===== src/rtl/instr_mem_loader.sv =====
// Instruction-memory loader: takes a 16-bit little-endian word count followed by
// the program bytes, packs them into 32-bit words and writes them from 0x000 up.
module instr_mem_loader #(
   parameter int ADDR_W      = 12,
   parameter int DEPTH_WORDS = 1024,
   parameter int CNT_W       = 11
) (
   input  logic              clk,
   input  logic              rst,
   input  logic              start,
   input  logic              in_valid,
   input  logic [7:0]        in_data,
   output logic              in_ready,
   output logic              mem_we,
   output logic [ADDR_W-1:0] mem_addr,
   output logic [31:0]       mem_wdata,
   output logic              busy,
   output logic              cpu_hold,
   output logic              done,
   output logic              error,
   output logic [CNT_W-1:0]  words_loaded
);

   localparam int LEN_W = 16;

   typedef enum logic [2:0] {
      S_IDLE,
      S_LEN0,
      S_LEN1,
      S_BYTE,
      S_WRITE,
      S_DONE
   } state_t;

   state_t            state_q, state_d;
   logic [ADDR_W-1:0] ptr_q, ptr_d;
   logic [LEN_W-1:0]  len_q, len_d;
   logic [1:0]        idx_q, idx_d;
   logic [31:0]       word_q, word_d;
   logic              mem_we_q, mem_we_d;
   logic [ADDR_W-1:0] mem_addr_q, mem_addr_d;
   logic [31:0]       mem_wdata_q, mem_wdata_d;
   logic              busy_q, busy_d;
   logic              done_q, done_d;
   logic              error_q, error_d;
   logic [CNT_W-1:0]  words_q, words_d;

   logic              xfer;
   logic [LEN_W-1:0]  len_rx;
   logic [CNT_W-1:0]  words_inc;
   logic [31:0]       word_rx;

   // in_ready is the only output decoded straight from state.
   assign in_ready = (state_q == S_LEN0) || (state_q == S_LEN1) || (state_q == S_BYTE);
   assign xfer     = in_valid & in_ready;
   assign len_rx   = {in_data, len_q[7:0]};
   assign words_inc = words_q + CNT_W'(1);

   always_comb begin
      word_rx = word_q;
      word_rx[8*idx_q +: 8] = in_data;
   end

   always_comb begin
      state_d     = state_q;
      ptr_d       = ptr_q;
      len_d       = len_q;
      idx_d       = idx_q;
      word_d      = word_q;
      mem_we_d    = 1'b0;
      mem_addr_d  = mem_addr_q;
      mem_wdata_d = mem_wdata_q;
      busy_d      = busy_q;
      done_d      = done_q;
      error_d     = error_q;
      words_d     = words_q;

      case (state_q)
         S_IDLE: begin
            if (start) begin
               state_d = S_LEN0;
               busy_d  = 1'b1;
               done_d  = 1'b0;
               error_d = 1'b0;
               words_d = '0;
               ptr_d   = '0;
               len_d   = '0;
               idx_d   = '0;
            end
         end
         S_LEN0: begin
            if (xfer) begin
               len_d   = {len_q[15:8], in_data};
               state_d = S_LEN1;
            end
         end
         S_LEN1: begin
            if (xfer) begin
               len_d = len_rx;
               if (len_rx == '0) begin
                  state_d = S_DONE;
               end else if (len_rx > LEN_W'(DEPTH_WORDS)) begin
                  // Oversized loads are refused before any write so the pointer cannot wrap.
                  error_d = 1'b1;
                  busy_d  = 1'b0;
                  state_d = S_IDLE;
               end else begin
                  idx_d   = '0;
                  state_d = S_BYTE;
               end
            end
         end
         S_BYTE: begin
            if (xfer) begin
               word_d = word_rx;
               idx_d  = idx_q + 2'd1;
               if (idx_q == 2'd3) begin
                  mem_we_d    = 1'b1;
                  mem_addr_d  = ptr_q;
                  mem_wdata_d = word_rx;
                  state_d     = S_WRITE;
               end
            end
         end
         S_WRITE: begin
            ptr_d   = ptr_q + ADDR_W'(4);
            words_d = words_inc;
            if ({{(LEN_W-CNT_W){1'b0}}, words_inc} == len_q) state_d = S_DONE;
            else                                              state_d = S_BYTE;
         end
         S_DONE: begin
            done_d  = 1'b1;
            busy_d  = 1'b0;
            state_d = S_IDLE;
         end
         default: state_d = S_IDLE;
      endcase
   end

   always_ff @(posedge clk) begin
      if (!rst) begin
         state_q     <= S_IDLE;
         ptr_q       <= '0;
         len_q       <= '0;
         idx_q       <= '0;
         word_q      <= '0;
         mem_we_q    <= 1'b0;
         mem_addr_q  <= '0;
         mem_wdata_q <= '0;
         busy_q      <= 1'b0;
         done_q      <= 1'b0;
         error_q     <= 1'b0;
         words_q     <= '0;
      end else begin
         state_q     <= state_d;
         ptr_q       <= ptr_d;
         len_q       <= len_d;
         idx_q       <= idx_d;
         word_q      <= word_d;
         mem_we_q    <= mem_we_d;
         mem_addr_q  <= mem_addr_d;
         mem_wdata_q <= mem_wdata_d;
         busy_q      <= busy_d;
         done_q      <= done_d;
         error_q     <= error_d;
         words_q     <= words_d;
      end
   end

   assign mem_we       = mem_we_q;
   assign mem_addr     = mem_addr_q;
   assign mem_wdata    = mem_wdata_q;
   assign busy         = busy_q;
   assign cpu_hold     = busy_q;
   assign done         = done_q;
   assign error        = error_q;
   assign words_loaded = words_q;

endmodule

===== config.mk =====
export PLATFORM = asap7
export DESIGN_NAME = instr_mem_loader
export DESIGN_NICKNAME = d
export VERILOG_FILES = /design/src/rtl/instr_mem_loader.sv
export SDC_FILE = /design/constraint.sdc
export NUM_CORES = 1
export LEC_CHECK = 0
export ABC_AREA = 1
export BUFFER_PORTS_ARGS = -buffer_cell BUFx2_ASAP7_75t_R
export CAP_MARGIN = 20
export CORE_ASPECT_RATIO = 0.6
export CORE_MARGIN = 0.5
export CORE_UTILIZATION = 25
export CORNER = TC
export CTS_CLUSTER_DIAMETER = 20
export DETAILED_ROUTE_END_ITERATION = 12
export HOLD_SLACK_MARGIN = 2.0
export PLACE_DENSITY = 0.46
export SLEW_MARGIN = 0
export SYNTH_ARGS = -nofsm -noshare
export SYNTH_HDL_FRONTEND = slang
export SYNTH_SLANG_ARGS = --single-unit

===== constraint.sdc =====
# times in ps, capacitances in fF
create_clock -name clk -period 360 [get_ports clk]
set_input_delay 18 -clock clk [delete_from_list [all_inputs] [get_ports clk]]
set_output_delay 18 -clock clk [all_outputs]
set_load 1 [all_outputs]

### Word-level counts from Yosys, hierarchy flattened

Cells that the tools add are included.

| storage, ports and cells | value |
|---|---|
| register bits | 124 |
| bits of input ports | 12 |
| output and inout bits | 61 |

| operators by class | value |
|---|---|
| add/subtract/negate cells | 4 |
| order comparisons | 1 |
| equal/unequal tests | 15 |
| shift operators | 2 |
| muxes and demuxes | 36 |
| bitwise logic cells | 3 |
| reduce and logical (&&, ||, !) cells | 21 |

Operators by type and width:

| kind | count |
|---|---|
| 16-bit one-hot mux with 3 select lines | 1 |
| 5-bit negation with 34-bit output | 1 |
| 8-bit by 34-bit variable shift with 32-bit output (first input constant) | 1 |
| 8-bit by 34-bit variable part select with 32-bit output | 1 |
| 32-bit bitwise mux | 1 |
| 16-bit 2-to-1 mux | 2 |
| 12-bit one-hot mux with 2 select lines | 1 |
| 11-bit one-hot mux with 2 select lines | 1 |
| 3-bit 2-to-1 mux | 7 |
| 11-bit by 16-bit == test with 1-bit output | 1 |
| 16-bit by 11-bit > comparator with 1-bit output (second input constant) | 1 |
| 16-bit logical NOT | 1 |
| 3-bit one-hot mux with 5 select lines | 1 |
| 5-bit AND reduction | 3 |
| 12-bit by 3-bit adder with 12-bit output (second input constant) | 1 |
| 12-bit 2-to-1 mux | 1 |
| 2-bit 2-to-1 mux | 6 |
| 2-bit inequality test (second input constant) | 6 |
| 11-bit by 1-bit adder with 11-bit output (second input constant) | 1 |
| 11-bit 2-to-1 mux | 1 |
| 1-bit 2-to-1 mux | 9 |
| 8-bit 2-to-1 mux | 1 |
| 4-bit AND reduction | 2 |
| 2-bit nonzero test | 4 |
| other kinds (17) | 27 |

### Depth between registers and ports, before layout

Gate-level depths: netlist of the first run.

| logic depth | value |
|---|---|
| word-level depth | 6 |
| mapped depth | 12 |
| mapped depth without buffers | 11 |

### Worst setup path before layout of the first run

OpenSTA, ideal clock, no wires.

| timing path | value |
|---|---|
| path kind | reg2reg |
| start point | register state_q[0] |
| end point | register len_q[6] |
| data arrival time | 294.8 ps |
| required time | 339.8 ps |
| slack | 45.0 ps |
| stages on the path, launching flop included | 9 |
| buffers on the path | 1 |
| clock period less this slack | 315.0 ps |
| cells stage by stage | DFFHQNx1 > NAND2x1 > OR3x1 > OA21x2 > NAND2x2 > OR3x2 > BUFx6f > NAND2x1 > AND3x2 |

| between the ends | value |
|---|---|
| longest elaborated chain between the ends | 6 |

Ends and longest elaborated chain:

| item | RTL line | RTL |
|---|---|---|
| start: declaration | 35 | `state_t state_q, state_d;` |
| start signal: assignment | 155 | `state_q <= state_d;` |
| 3-bit by 1-bit == test with 1-bit output or 3-bit by 2-bit == test with 1-bit output (tied branches) | 54, 78 |  |
| 1-bit logical OR (2 in a row) | 54 | `assign in_ready = (state_q == S_LEN0) \|\| (state_q == S_LEN1) \|\| (state_q == S_BYTE);` |
| 1-bit AND | 55 | `assign xfer = in_valid & in_ready;` |
| 2-bit inequality test (no line) | - |  |
| 4-bit AND reduction (no line) | - |  |
| end signal: assignment | 157 | `len_q <= len_d;` |
| end: declaration | 37 | `logic [LEN_W-1:0] len_q, len_d;` |

Parallel ways exist; a longest one is shown, timed or not.
A chain may end at the register's enable or synchronous reset.

### Worst setup path after layout of the first run

| timing path | value |
|---|---|
| start point | register state_q[1] |
| end point | register idx_q[1] |

| between the ends | value |
|---|---|
| longest elaborated chain between the ends | 6 |

Ends and longest elaborated chain:

| item | RTL line | RTL |
|---|---|---|
| 3-bit by 1-bit == test with 1-bit output or 3-bit by 2-bit == test with 1-bit output (tied branches) | 54, 78 |  |
| 1-bit logical OR (2 in a row) | 54 |  |
| 1-bit AND | 55 |  |
| 2-bit inequality test (no line) | - |  |
| 6-bit AND reduction (no line) | - |  |
| end signal: assignment | 158 | `idx_q <= idx_d;` |
| end: declaration | 38 | `logic [1:0] idx_q, idx_d;` |

Parallel ways exist; a longest one is shown, timed or not.

==> flow_metrics.py, run 1 <==
metrics = {
    "status": {
        "outcome": "complete, no violations",
    },
    "cts": {
        "ctsRootBufferMaster": "BUFx8",
        "ctsResizeCount": 0,
        "clkTransAtPathRegs_ps": 23,
        "htreeDepth": 3,
        "clock-sinks": 112,
        "clkLatencyLatePin_ps": 61,
        "cts_tree": "built",
        "ctsHoldBuffers": 0,
        "cts-buffers-inserted": 9,
        "cts_setup_buffers": 0,
        "cts_buffer_depth": 2,
    },
    "setup_path": {
        "crit_path_end_kind": "flip-flop",
        "rr_startpoint": "state_q[1]$_SDFFE_PN0P_",
        "cp_max_fo": 10,
        "reg2reg_to": "idx_q[1]$_SDFFE_PN0P_",
        "crit_type": "reg -> reg",
        "cp.arrival_ps": 375,
        "worstSetupStartpointType": "flip-flop",
        "reg2reg_slack_ps": 31,
        "r2r_cells": 9,
        "cp.required_ps": 406,
    },
    "synth": {
        "synthArstFlopShare_pct": 0,
        "synth_cell_types": 34,
        "syn_inst": 669,
        "ys_seq_area_share_pct": 39.4,
        "syn_avg_cell_area_um2": 0.124,
        "syn-cell-area_um2": 82.9,
        "synth_flop_cell": "DFFHQNx1",
        "ys_warn_count": 1,
        "ys_ff_latch": 112,
    },
    "worst_hold_path": {
        "hold_depth": 3,
        "hold_end": "busy$_SDFFE_PN0P_",
        "worstHoldStart": "start",
        "hp-class": "in -> reg",
    },
    "finish": {
        "layout-drive-gt1-share_pct": 36.1,
        "post-route-util_pct": 28.4,
        "final_nets": 742,
        "layout_common_cells": "112 x DFFHQNx1, 106 x INVx1, 79 x OA21x2, 70 x BUFx2, 64 x AO21x1",
        "area_delta_synth_final_pct": 12.7,
        "final_common_cell": "DFFHQNx1",
        "n_antenna_cell": 0,
    },
    "power_and_ir_drop": {
        "power.density_nw_per_um2": 12900,
        "cellLeakagePower_uw": 0.0887,
        "ir_worst_vdd_mv": 3.82,
    },
    "sta": {
        "layout_worst_path_cycle_share_pct": 91.5,
        "worst_pin_slew_ps": 178,
        "setup_viol": 0,
        "tns_ps": 0,
        "period_minus_slack_ps": 329,
        "fmax_mhz": 3040,
        "rsz0062_at_grt": "no",
        "whs_ps": 3.54,
        "hold_violations": 0,
        "slew_viol_final": 0,
        "relSlewSlack_pct": 44.3,
        "fin_worst_skew_ps": 4.83,
    },
    "grt": {
        "grt_pass1_vias": 4988,
        "grt_pass1_wl_um": 2800,
        "grt_max_degree": 60,
        "grt_overflow": 0,
        "grt_usage_pct": 6.20,
    },
    "detailed_routing": {
        "wire_per_inst_um": 2.22,
        "wl_m4_um": 105,
        "drtIter0Drc": 137,
        "wl_m3_um": 695,
        "ant_nets": 0,
        "drt-m2-wl_um": 1020,
        "routed_wl_um": 1870,
        "top_layer": "M5",
        "drc": 0,
        "viasPerCell": 6.74,
        "firstDrtPassIters": 3,
        "dr_total_vias": 5657,
    },
    "placement": {
        "gp_congestion": 0.547,
        "dp_hpwl_um": 1320,
        "io_buffers": 70,
    },
    "job": {
        "cap_violations": 0,
    },
    "die": {
        "die_w_um": 24.5,
        "fp.dieArea_um2": 370,
        "start_util_pct": 25.2,
        "row_count": 52,
        "num_io_pins": 73,
        "fp.dieH_um": 15.1,
        "core_area_um2": 329,
    },
}
==> metrics by stage <==
stage,instances,power [uW],worst slack (ps),cell area (um2)
2_1_floorplan,670,890,45.1,83.0
3_3_place_gp,823,949,33.4,89.7
3_5_place_dp,823,949,35.0,89.7
4_1_cts,839,1220,31.5,93.5
5_1_grt,839,1260,17.5,93.5
6_report,839,1210,30.6,93.5
==> logic make-up (layout without fill, tap and decap cells) <==
| group | count (synthesis) | in the layout | share of synthesized area, % |
|---|---|---|---|
| compound gates | 224 | 224 | 28.1 |
| other cells | 1 | 2 | 0.0527 |
| flops | 112 | 112 | 39.4 |
| buf+inv | 150 | 215 | 9.84 |
| xor+xnor | 12 | 12 | 2.37 |
| simple gates | 170 | 170 | 20.2 |
==> per-layer routing <==
metal / vias to the layer above / global-route usage [%]
M6: 0 / 0
M7: - / 0
M3: 208 / 9.11
M2: 3090 / 17.6
M1: 2306 / -
M5: 0 / 1.53
M4: 53 / 2.40
==> cells in the mapped netlist, types with 4 or more instances <==
cell | instances | area share (%)
DFFHQNx1 | 112 | 39
INVx1 | 106 | 5.6
OA21x2 | 79 | 9.7
AO21x1 | 64 | 6.7
NAND2x1 | 49 | 5.2
NOR2x1 | 48 | 5.1
OA211x2 | 32 | 4.5
BUFx2 | 30 | 2.6
AOI21x1 | 28 | 3.9
AND3x1 | 18 | 1.9
AND2x2 | 14 | 1.5
NAND3x1 | 12 | 2.3
AND3x2 | 9 | 1.1
AO32x1 | 8 | 1.1
OAI21x1 | 7 | 0.98
XOR2x2 | 7 | 1.4
AND4x1 | 5 | 0.62
AOI211x1 | 4 | 0.84
BUFx6f | 4 | 0.70
==> worst max-delay path, cell delays in order, from the launching register on <==
cell	delay, ps
DFFHQNx1	70
INVx1	28
AND3x2	36
INVx2	10
OA21x2	34
NAND3x2	36
INVx4	23
AO21x2	37
AO21x1	26
AOI21x1	12
==> report_power, final <==
part	leakage [uW]	switching [uW]	internal (uW)
Sequential	0.0247	39.3	445
Combinational	0.0602	245	201
Clock	0.00383	153	127
==> layout make-up <==
| type | count | area (um2) |
|---|---|---|
| fill | 1515 | 236 |
| multi-input combinational | 406 | 42.1 |
| sequential | 112 | 32.7 |
| timing repair buffer | 86 | 6.74 |
| inverter | 113 | 5.13 |
| tap | 104 | 3.03 |
| clock buffer | 10 | 2.01 |
| clock inverter | 6 | 1.75 |
| tie | 2 | 0.0875 |
==> worst max path at each step <==
stage / from / to / slack [ps] / depth (start not counted)
after global placement: state_q[1]$_SDFFE_PN0P_ / idx_q[1]$_SDFFE_PN0P_ / 33 / 9
final: state_q[1]$_SDFFE_PN0P_ / idx_q[1]$_SDFFE_PN0P_ / 31 / 9
after CTS: state_q[2]$_SDFFE_PN0P_ / idx_q[0]$_SDFFE_PN0P_ / 31 / 8
after global routing: state_q[2]$_SDFFE_PN0P_ / idx_q[1]$_SDFFE_PN0P_ / 18 / 8
after detailed placement: state_q[2]$_SDFFE_PN0P_ / mem_wdata[16]$_SDFFE_PN0P_ / 35 / 9
after floorplan: state_q[0]$_SDFFE_PN0P_ / len_q[6]$_SDFFE_PN0P_ / 45 / 8
==> flip-flops by register name (all words and copies together), names as in the netlist <==
signal	count
done	1
ptr_q	10
mem_addr	10
word_q	24
mem_wdata	32
mem_we	1
busy	1
state_q	3
words_loaded	11
idx_q	2
len_q	16
error	1
No activity file was read; power rests on OpenSTA's default activity.
==> run 2, diff against run 1 <==
- CELL_PAD_IN_SITES_DETAIL_PLACEMENT: unset -> 1
- CELL_PAD_IN_SITES_GLOBAL_PLACEMENT: unset -> 1
- PLACE_DENSITY: 0.46 -> 0.53
==> run 2 against run 1 <==
  * Sequential cell count stayed put
  * Utilization decreased by 0.33 points
  * Via count increased by 1.2%
  * First-iteration DRC count fell by 26%
  * Clock power about the same
  * Hold slack improved by 3.1 ps
  * Critical path depth fell by 2
  * Critical endpoint is now len_q[0]$_SDFFE_PN0P_
==> flow_metrics.py, run 2 (synthesis gave the netlist of run 1 again) <==
metrics = {
    "die": {
        "row_count": 52,
        "start_util_pct": 25.2,
        "die_w_um": 24.5,
        "fp.dieH_um": 15.1,
        "core_area_um2": 329,
        "fp.dieArea_um2": 370,
        "num_io_pins": 73,
    },
    "setup_path": {
        "critPathBufInv": 0,
        "worstSetupStartpointType": "flip-flop",
        "reg2reg_to": "len_q[0]$_SDFFE_PN0P_",
        "reg2reg_slack_ps": 28,
        "crit_cells": 7,
        "cp.arrival_ps": 378,
        "crit_chain": "NAND2x1, OR3x1, OA21x2, NAND2x2, OR3x2, NAND2x1, AND3x2",
        "cpPeakStageDelay_ps": 80,
        "rr_startpoint": "state_q[0]$_SDFFE_PN0P_",
        "cp.required_ps": 406,
        "crit_path_end_kind": "flip-flop",
        "cp-endpoint": "len_q[0]$_SDFFE_PN0P_",
        "critical-path-top-delay-family": "simple AND/OR/NAND/NOR gates",
        "r2r_cells": 7,
        "crit_slowest_cell": "DFFHQNx1",
        "startpoint": "state_q[0]$_SDFFE_PN0P_",
        "cp_max_fo": 16,
        "crit_path_frequent_cell": "NAND2x1",
        "crit_type": "reg -> reg",
    },
    "cts": {
        "clkLatencyLatePin_ps": 58,
        "clock-sinks": 112,
        "ctsRootBufferMaster": "BUFx8",
        "ctsResizeCount": 0,
        "cts_setup_buffers": 0,
        "clkTransAtPathRegs_ps": 21,
        "htreeDepth": 3,
        "cts-buffers-inserted": 9,
        "cts_buffer_depth": 2,
        "cts_tree": "built",
        "ctsHoldBuffers": 0,
    },
    "finish": {
        "multi_input_area_um2": 42.1,
        "layout-drive-gt1-share_pct": 36.1,
        "final_nets": 742,
        "largest_register_ffs": 32,
        "layout_common_cells": "112 x DFFHQNx1, 106 x INVx1, 79 x OA21x2, 71 x BUFx2, 64 x AO21x1",
        "regArea_um2": 32.7,
        "fill_cells": 1784,
        "post-route-util_pct": 28.1,
        "final_common_cell": "DFFHQNx1",
        "area_delta_synth_final_pct": 11.4,
        "n_antenna_cell": 0,
    },
    "worst_hold_path": {
        "hp-class": "in -> reg",
    },
    "detailed_routing": {
        "drc": 0,
        "firstDrtPassIters": 4,
        "routed_wl_um": 1940,
        "viasPerCell": 6.82,
        "drtIter0Drc": 101,
        "wire_per_inst_um": 2.31,
        "dr_total_vias": 5724,
        "ant_nets": 0,
    },
    "sta": {
        "hold_violations": 0,
        "tns_ps": 0,
        "fin_worst_skew_ps": 3.22,
        "rsz0062_at_grt": "no",
        "period_minus_slack_ps": 332,
        "relSlewSlack_pct": 35.1,
        "layout_worst_path_cycle_share_pct": 92.3,
        "whs_ps": 6.69,
        "worst_pin_slew_ps": 208,
        "slew_viol_final": 0,
        "setup_viol": 0,
        "fmax_mhz": 3010,
    },
    "grt": {
        "grt_max_degree": 84,
        "grt_usage_pct": 6.54,
        "grt_pass1_wl_um": 2960,
        "grt_pass1_vias": 5320,
        "grt_overflow": 0,
    },
    "placement": {
        "dp_hpwl_um": 1350,
        "gp_congestion": 0.539,
        "io_buffers": 70,
    },
    "power_and_ir_drop": {
        "ir_worst_vdd_mv": 3.78,
        "cellLeakagePower_uw": 0.0885,
        "power.density_nw_per_um2": 13100,
    },
    "job": {
        "cap_violations": 0,
    },
    "status": {
        "outcome": "complete, no violations",
    },
}
## run 2: changes by cell type in the layout (fill, tap and decap cells not counted), sizes merged
cell | previous run | this run
CKINVDC | 5 | 0
BUF | 96 | 100
INV | 114 | 115
## run 2: where the power goes
| part | switching (uW) | internal, uW | leakage (uW) |
|---|---|---|---|
| Clock | 131 | 147 | 0.00389 |
| Sequential | 39.6 | 445 | 0.0247 |
| Combinational | 247 | 202 | 0.0599 |
| Total | 418 | 795 | 0.0885 |
## run 2: worst register-to-register path, stage by stage, from the launching register on
cell	delay, ps
DFFHQNx1	80
NAND2x1	37
OR3x1	30
OA21x2	36
NAND2x2	19
OR3x2	63
NAND2x1	26
AND3x2	29
## run 2: per-stage QoR
step	worst slack (ps)	instance area, um2	power [uW]	instances
2_1_floorplan	45.1	83.0	890	670
3_3_place_gp	33.5	89.6	953	823
3_5_place_dp	28.8	89.6	953	823
4_1_cts	31.4	92.4	1220	839
5_1_grt	19.2	92.4	1260	839
6_report	27.8	92.4	1210	839
## run 2: area by class of cell
| class | count | area share (%) |
|---|---|---|
| flip-flops and latches | 112 | 35.3 |
| inverters | 113 | 5.55 |
| multi-input cells | 406 | 45.5 |
| repair buffers | 86 | 7.16 |
| clock buffers | 14 | 2.82 |
| clock inverters | 2 | 0.189 |
| well taps | 104 | 3.28 |
| tie cells | 2 | 0.0947 |
## run 2: how the worst min path moves through the flow
| stage | startpoint | cells past startpoint | to | slack (ps) |
|---|---|---|---|---|
| 6_report | start | 3 | busy$_SDFFE_PN0P_ | 7 |
| 5_1_grt | start | 3 | busy$_SDFFE_PN0P_ | 6 |
| 4_1_cts | start | 3 | busy$_SDFFE_PN0P_ | 7 |
| 3_5_place_dp | mem_wdata[22]$_SDFFE_PN0P_ | 1 | mem_wdata[22]$_SDFFE_PN0P_ | 55 |
| 3_3_place_gp | mem_wdata[17]$_SDFFE_PN0P_ | 1 | mem_wdata[17]$_SDFFE_PN0P_ | 53 |
| 2_1_floorplan | in_data[2] | 2 | len_q[2]$_SDFFE_PN0P_ | 40 |
## run 2: layer usage
metal,routed length (um),vias to the layer above,GRT usage (%)
M4,132,46,3.00
M3,747,197,10.3
M2,1030,3175,17.7
M1,-,2306,-
M5,33,0,1.21
M6,0,0,0
M7,0,-,0
==> run 3, diff against run 2 <==
- CORE_UTILIZATION: 25 -> 46
- CTS_CLUSTER_SIZE: unset -> 12
- MAX_ROUTING_LAYER: unset -> M5
- PLACE_DENSITY: 0.53 -> 0.84
==> run 3 against run 2 <==
  * Sequential power is essentially flat
  * Setup slack got worse by 18 ps
  * Clock power decreased by 24%
  * Largest power group unchanged
  * Highest routed layer unchanged
  * Maximum frequency fell by 5.2%
==> flow_metrics.py, run 3 (synthesis gave the netlist of run 1 again) <==
metrics = {
    "detailed_routing": {
        "routed_wl_um": 1690,
        "firstDrtPassIters": 3,
        "drt-m2-wl_um": 788,
        "drtIter0Drc": 71,
        "ant_nets": 0,
        "wl_m4_um": 135,
        "wl_m3_um": 743,
        "viasPerCell": 7.09,
        "wire_per_inst_um": 2.06,
        "drc": 0,
        "dr_total_vias": 5804,
    },
    "sta": {
        "worst_pin_slew_ps": 201,
        "setup_viol": 0,
        "layout_worst_path_cycle_share_pct": 97.3,
        "period_minus_slack_ps": 350,
        "slew_viol_final": 0,
        "fmax_mhz": 2850,
        "tns_ps": 0,
        "relSlewSlack_pct": 37.1,
        "fin_worst_skew_ps": 6.64,
        "setup_slack_ps": 9.58,
        "rsz0062_at_grt": "no",
        "hold_violations": 0,
    },
    "die": {
        "core_area_um2": 177,
        "die_w_um": 18.3,
        "row_count": 38,
        "start_util_pct": 46.8,
        "fp.dieArea_um2": 209,
        "num_io_pins": 73,
        "fp.dieH_um": 11.4,
    },
    "cts": {
        "cts_tree": "built",
        "ctsResizeCount": 0,
        "clock-sinks": 112,
        "cts_buffer_depth": 2,
        "cts-buffers-inserted": 9,
        "clkLatencyLatePin_ps": 70,
        "clkTransAtPathRegs_ps": 34,
        "htreeDepth": 3,
        "ctsRootBufferMaster": "BUFx4",
    },
    "finish": {
        "final_nets": 750,
        "fill_cells": 1242,
        "final_common_cell": "DFFHQNx1",
        "final_area_um2": 91.3,
        "n_antenna_cell": 0,
        "largest_register_ffs": 32,
        "layout-drive-gt1-share_pct": 36.7,
        "layout_common_cells": "112 x DFFHQNx1, 106 x INVx1, 80 x BUFx2, 79 x OA21x2, 64 x AO21x1",
        "post-route-util_pct": 51.5,
        "area_delta_synth_final_pct": 10.1,
    },
    "setup_path": {
        "crit_path_end_kind": "flip-flop",
        "rr_startpoint": "state_q[0]$_SDFFE_PN0P_",
        "cp.arrival_ps": 404,
        "cpPeakStageDelay_ps": 88,
        "startpoint": "state_q[0]$_SDFFE_PN0P_",
        "crit_chain": "NAND2x1, OR3x1, OA21x2, NAND3x2, INVx4, AO21x2, AO21x1, AOI21x1",
        "reg2reg_slack_ps": 10,
        "cp.required_ps": 413,
        "cp_max_fo": 10,
        "critical-path-top-delay-family": "compound AO/OA/AOI/OAI gates",
        "worstSetupStartpointType": "flip-flop",
        "crit_slowest_cell": "DFFHQNx1",
        "crit_type": "reg -> reg",
        "critPathBufInv": 1,
    },
    "placement": {
        "placed_area_um2": 88.6,
        "dp_hpwl_um": 1250,
        "gp_congestion": 0.588,
        "detailedPlace.worstSlack_ps": 26.1,
        "io_buffers": 70,
    },
    "grt": {
        "grt_overflow": 0,
        "grt_pass1_wl_um": 2780,
        "grt_pass1_vias": 5705,
        "grt_max_degree": 84,
        "grt_usage_pct": 13.1,
    },
    "worst_hold_path": {
        "worstHoldStart": "in_data[7]",
        "hp-class": "in -> reg",
    },
    "status": {
        "outcome": "complete, no violations",
    },
    "power_and_ir_drop": {
        "power_uw": 1140,
        "power.density_nw_per_um2": 12500,
        "ir_worst_vdd_mv": 3.73,
        "cellLeakagePower_uw": 0.0871,
    },
    "job": {
        "cap_violations": 0,
    },
}
run 3: layout make-up:
| type | instances | area, um2 | area share, % |
|---|---|---|---|
| Multi-Input combinational cell | 406 | 42.1 | 46.1 |
| Clock buffer | 12 | 1.44 | 1.58 |
| Tap cell | 76 | 2.22 | 2.43 |
| Sequential cell | 112 | 32.7 | 35.8 |
| Timing Repair Buffer | 94 | 7.12 | 7.79 |
| Inverter | 113 | 5.13 | 5.62 |
| Tie cell | 2 | 0.0875 | 0.0958 |
| Clock inverter | 4 | 0.598 | 0.655 |
run 3: final timing paths:
kind / to / cells after the start
setup / recovery: idx_q[1]$_SDFFE_PN0P_ / 8
setup reg to reg: idx_q[1]$_SDFFE_PN0P_ / 8
hold / removal: len_q[7]$_SDFFE_PN0P_ / 4
hold reg to reg: mem_wdata[21]$_SDFFE_PN0P_ / 1
run 3: through the flow:
stage / instances / hold WS, ps
6_report: 819 / 8.15
5_1_grt: 819 / 4.66
4_1_cts: 819 / 5.77
3_5_place_dp: 793 / 53.5
3_3_place_gp: 793 / 52.8
2_1_floorplan: 670 / 40.3
run 3: worst register-to-register path, delay by kind of cell (launching register included):
family / cells / stage delay, ps
AOI/OAI and AO/OA: 4 / 111
buffers and inverters: 1 / 27
DFF: 1 / 88
and+or+nand+nor: 3 / 109
run 3: layer usage:
| metal | vias to the layer above | GRT usage, % | share of wire (%) |
|---|---|---|---|
| M1 | 2321 | - | - |
| M2 | 3194 | 26.8 | 47 |
| M3 | 250 | 18.1 | 44 |
| M4 | 39 | 2.93 | 8.0 |
| M5 | 0 | 1.79 | 1.4 |
| M6 | 0 | - | 0 |
| M7 | - | - | 0 |
run 3: where the power goes:
group,total (uW),switching (uW),internal [uW]
registers,485,41.5,444
logic,448,248,200
clock network,210,129,80.6
run 3: timing repair:
action,4_1_cts,5_1_grt
hold buffers,10,0
hold endpoints to repair,18,0
setup buffers,0,0
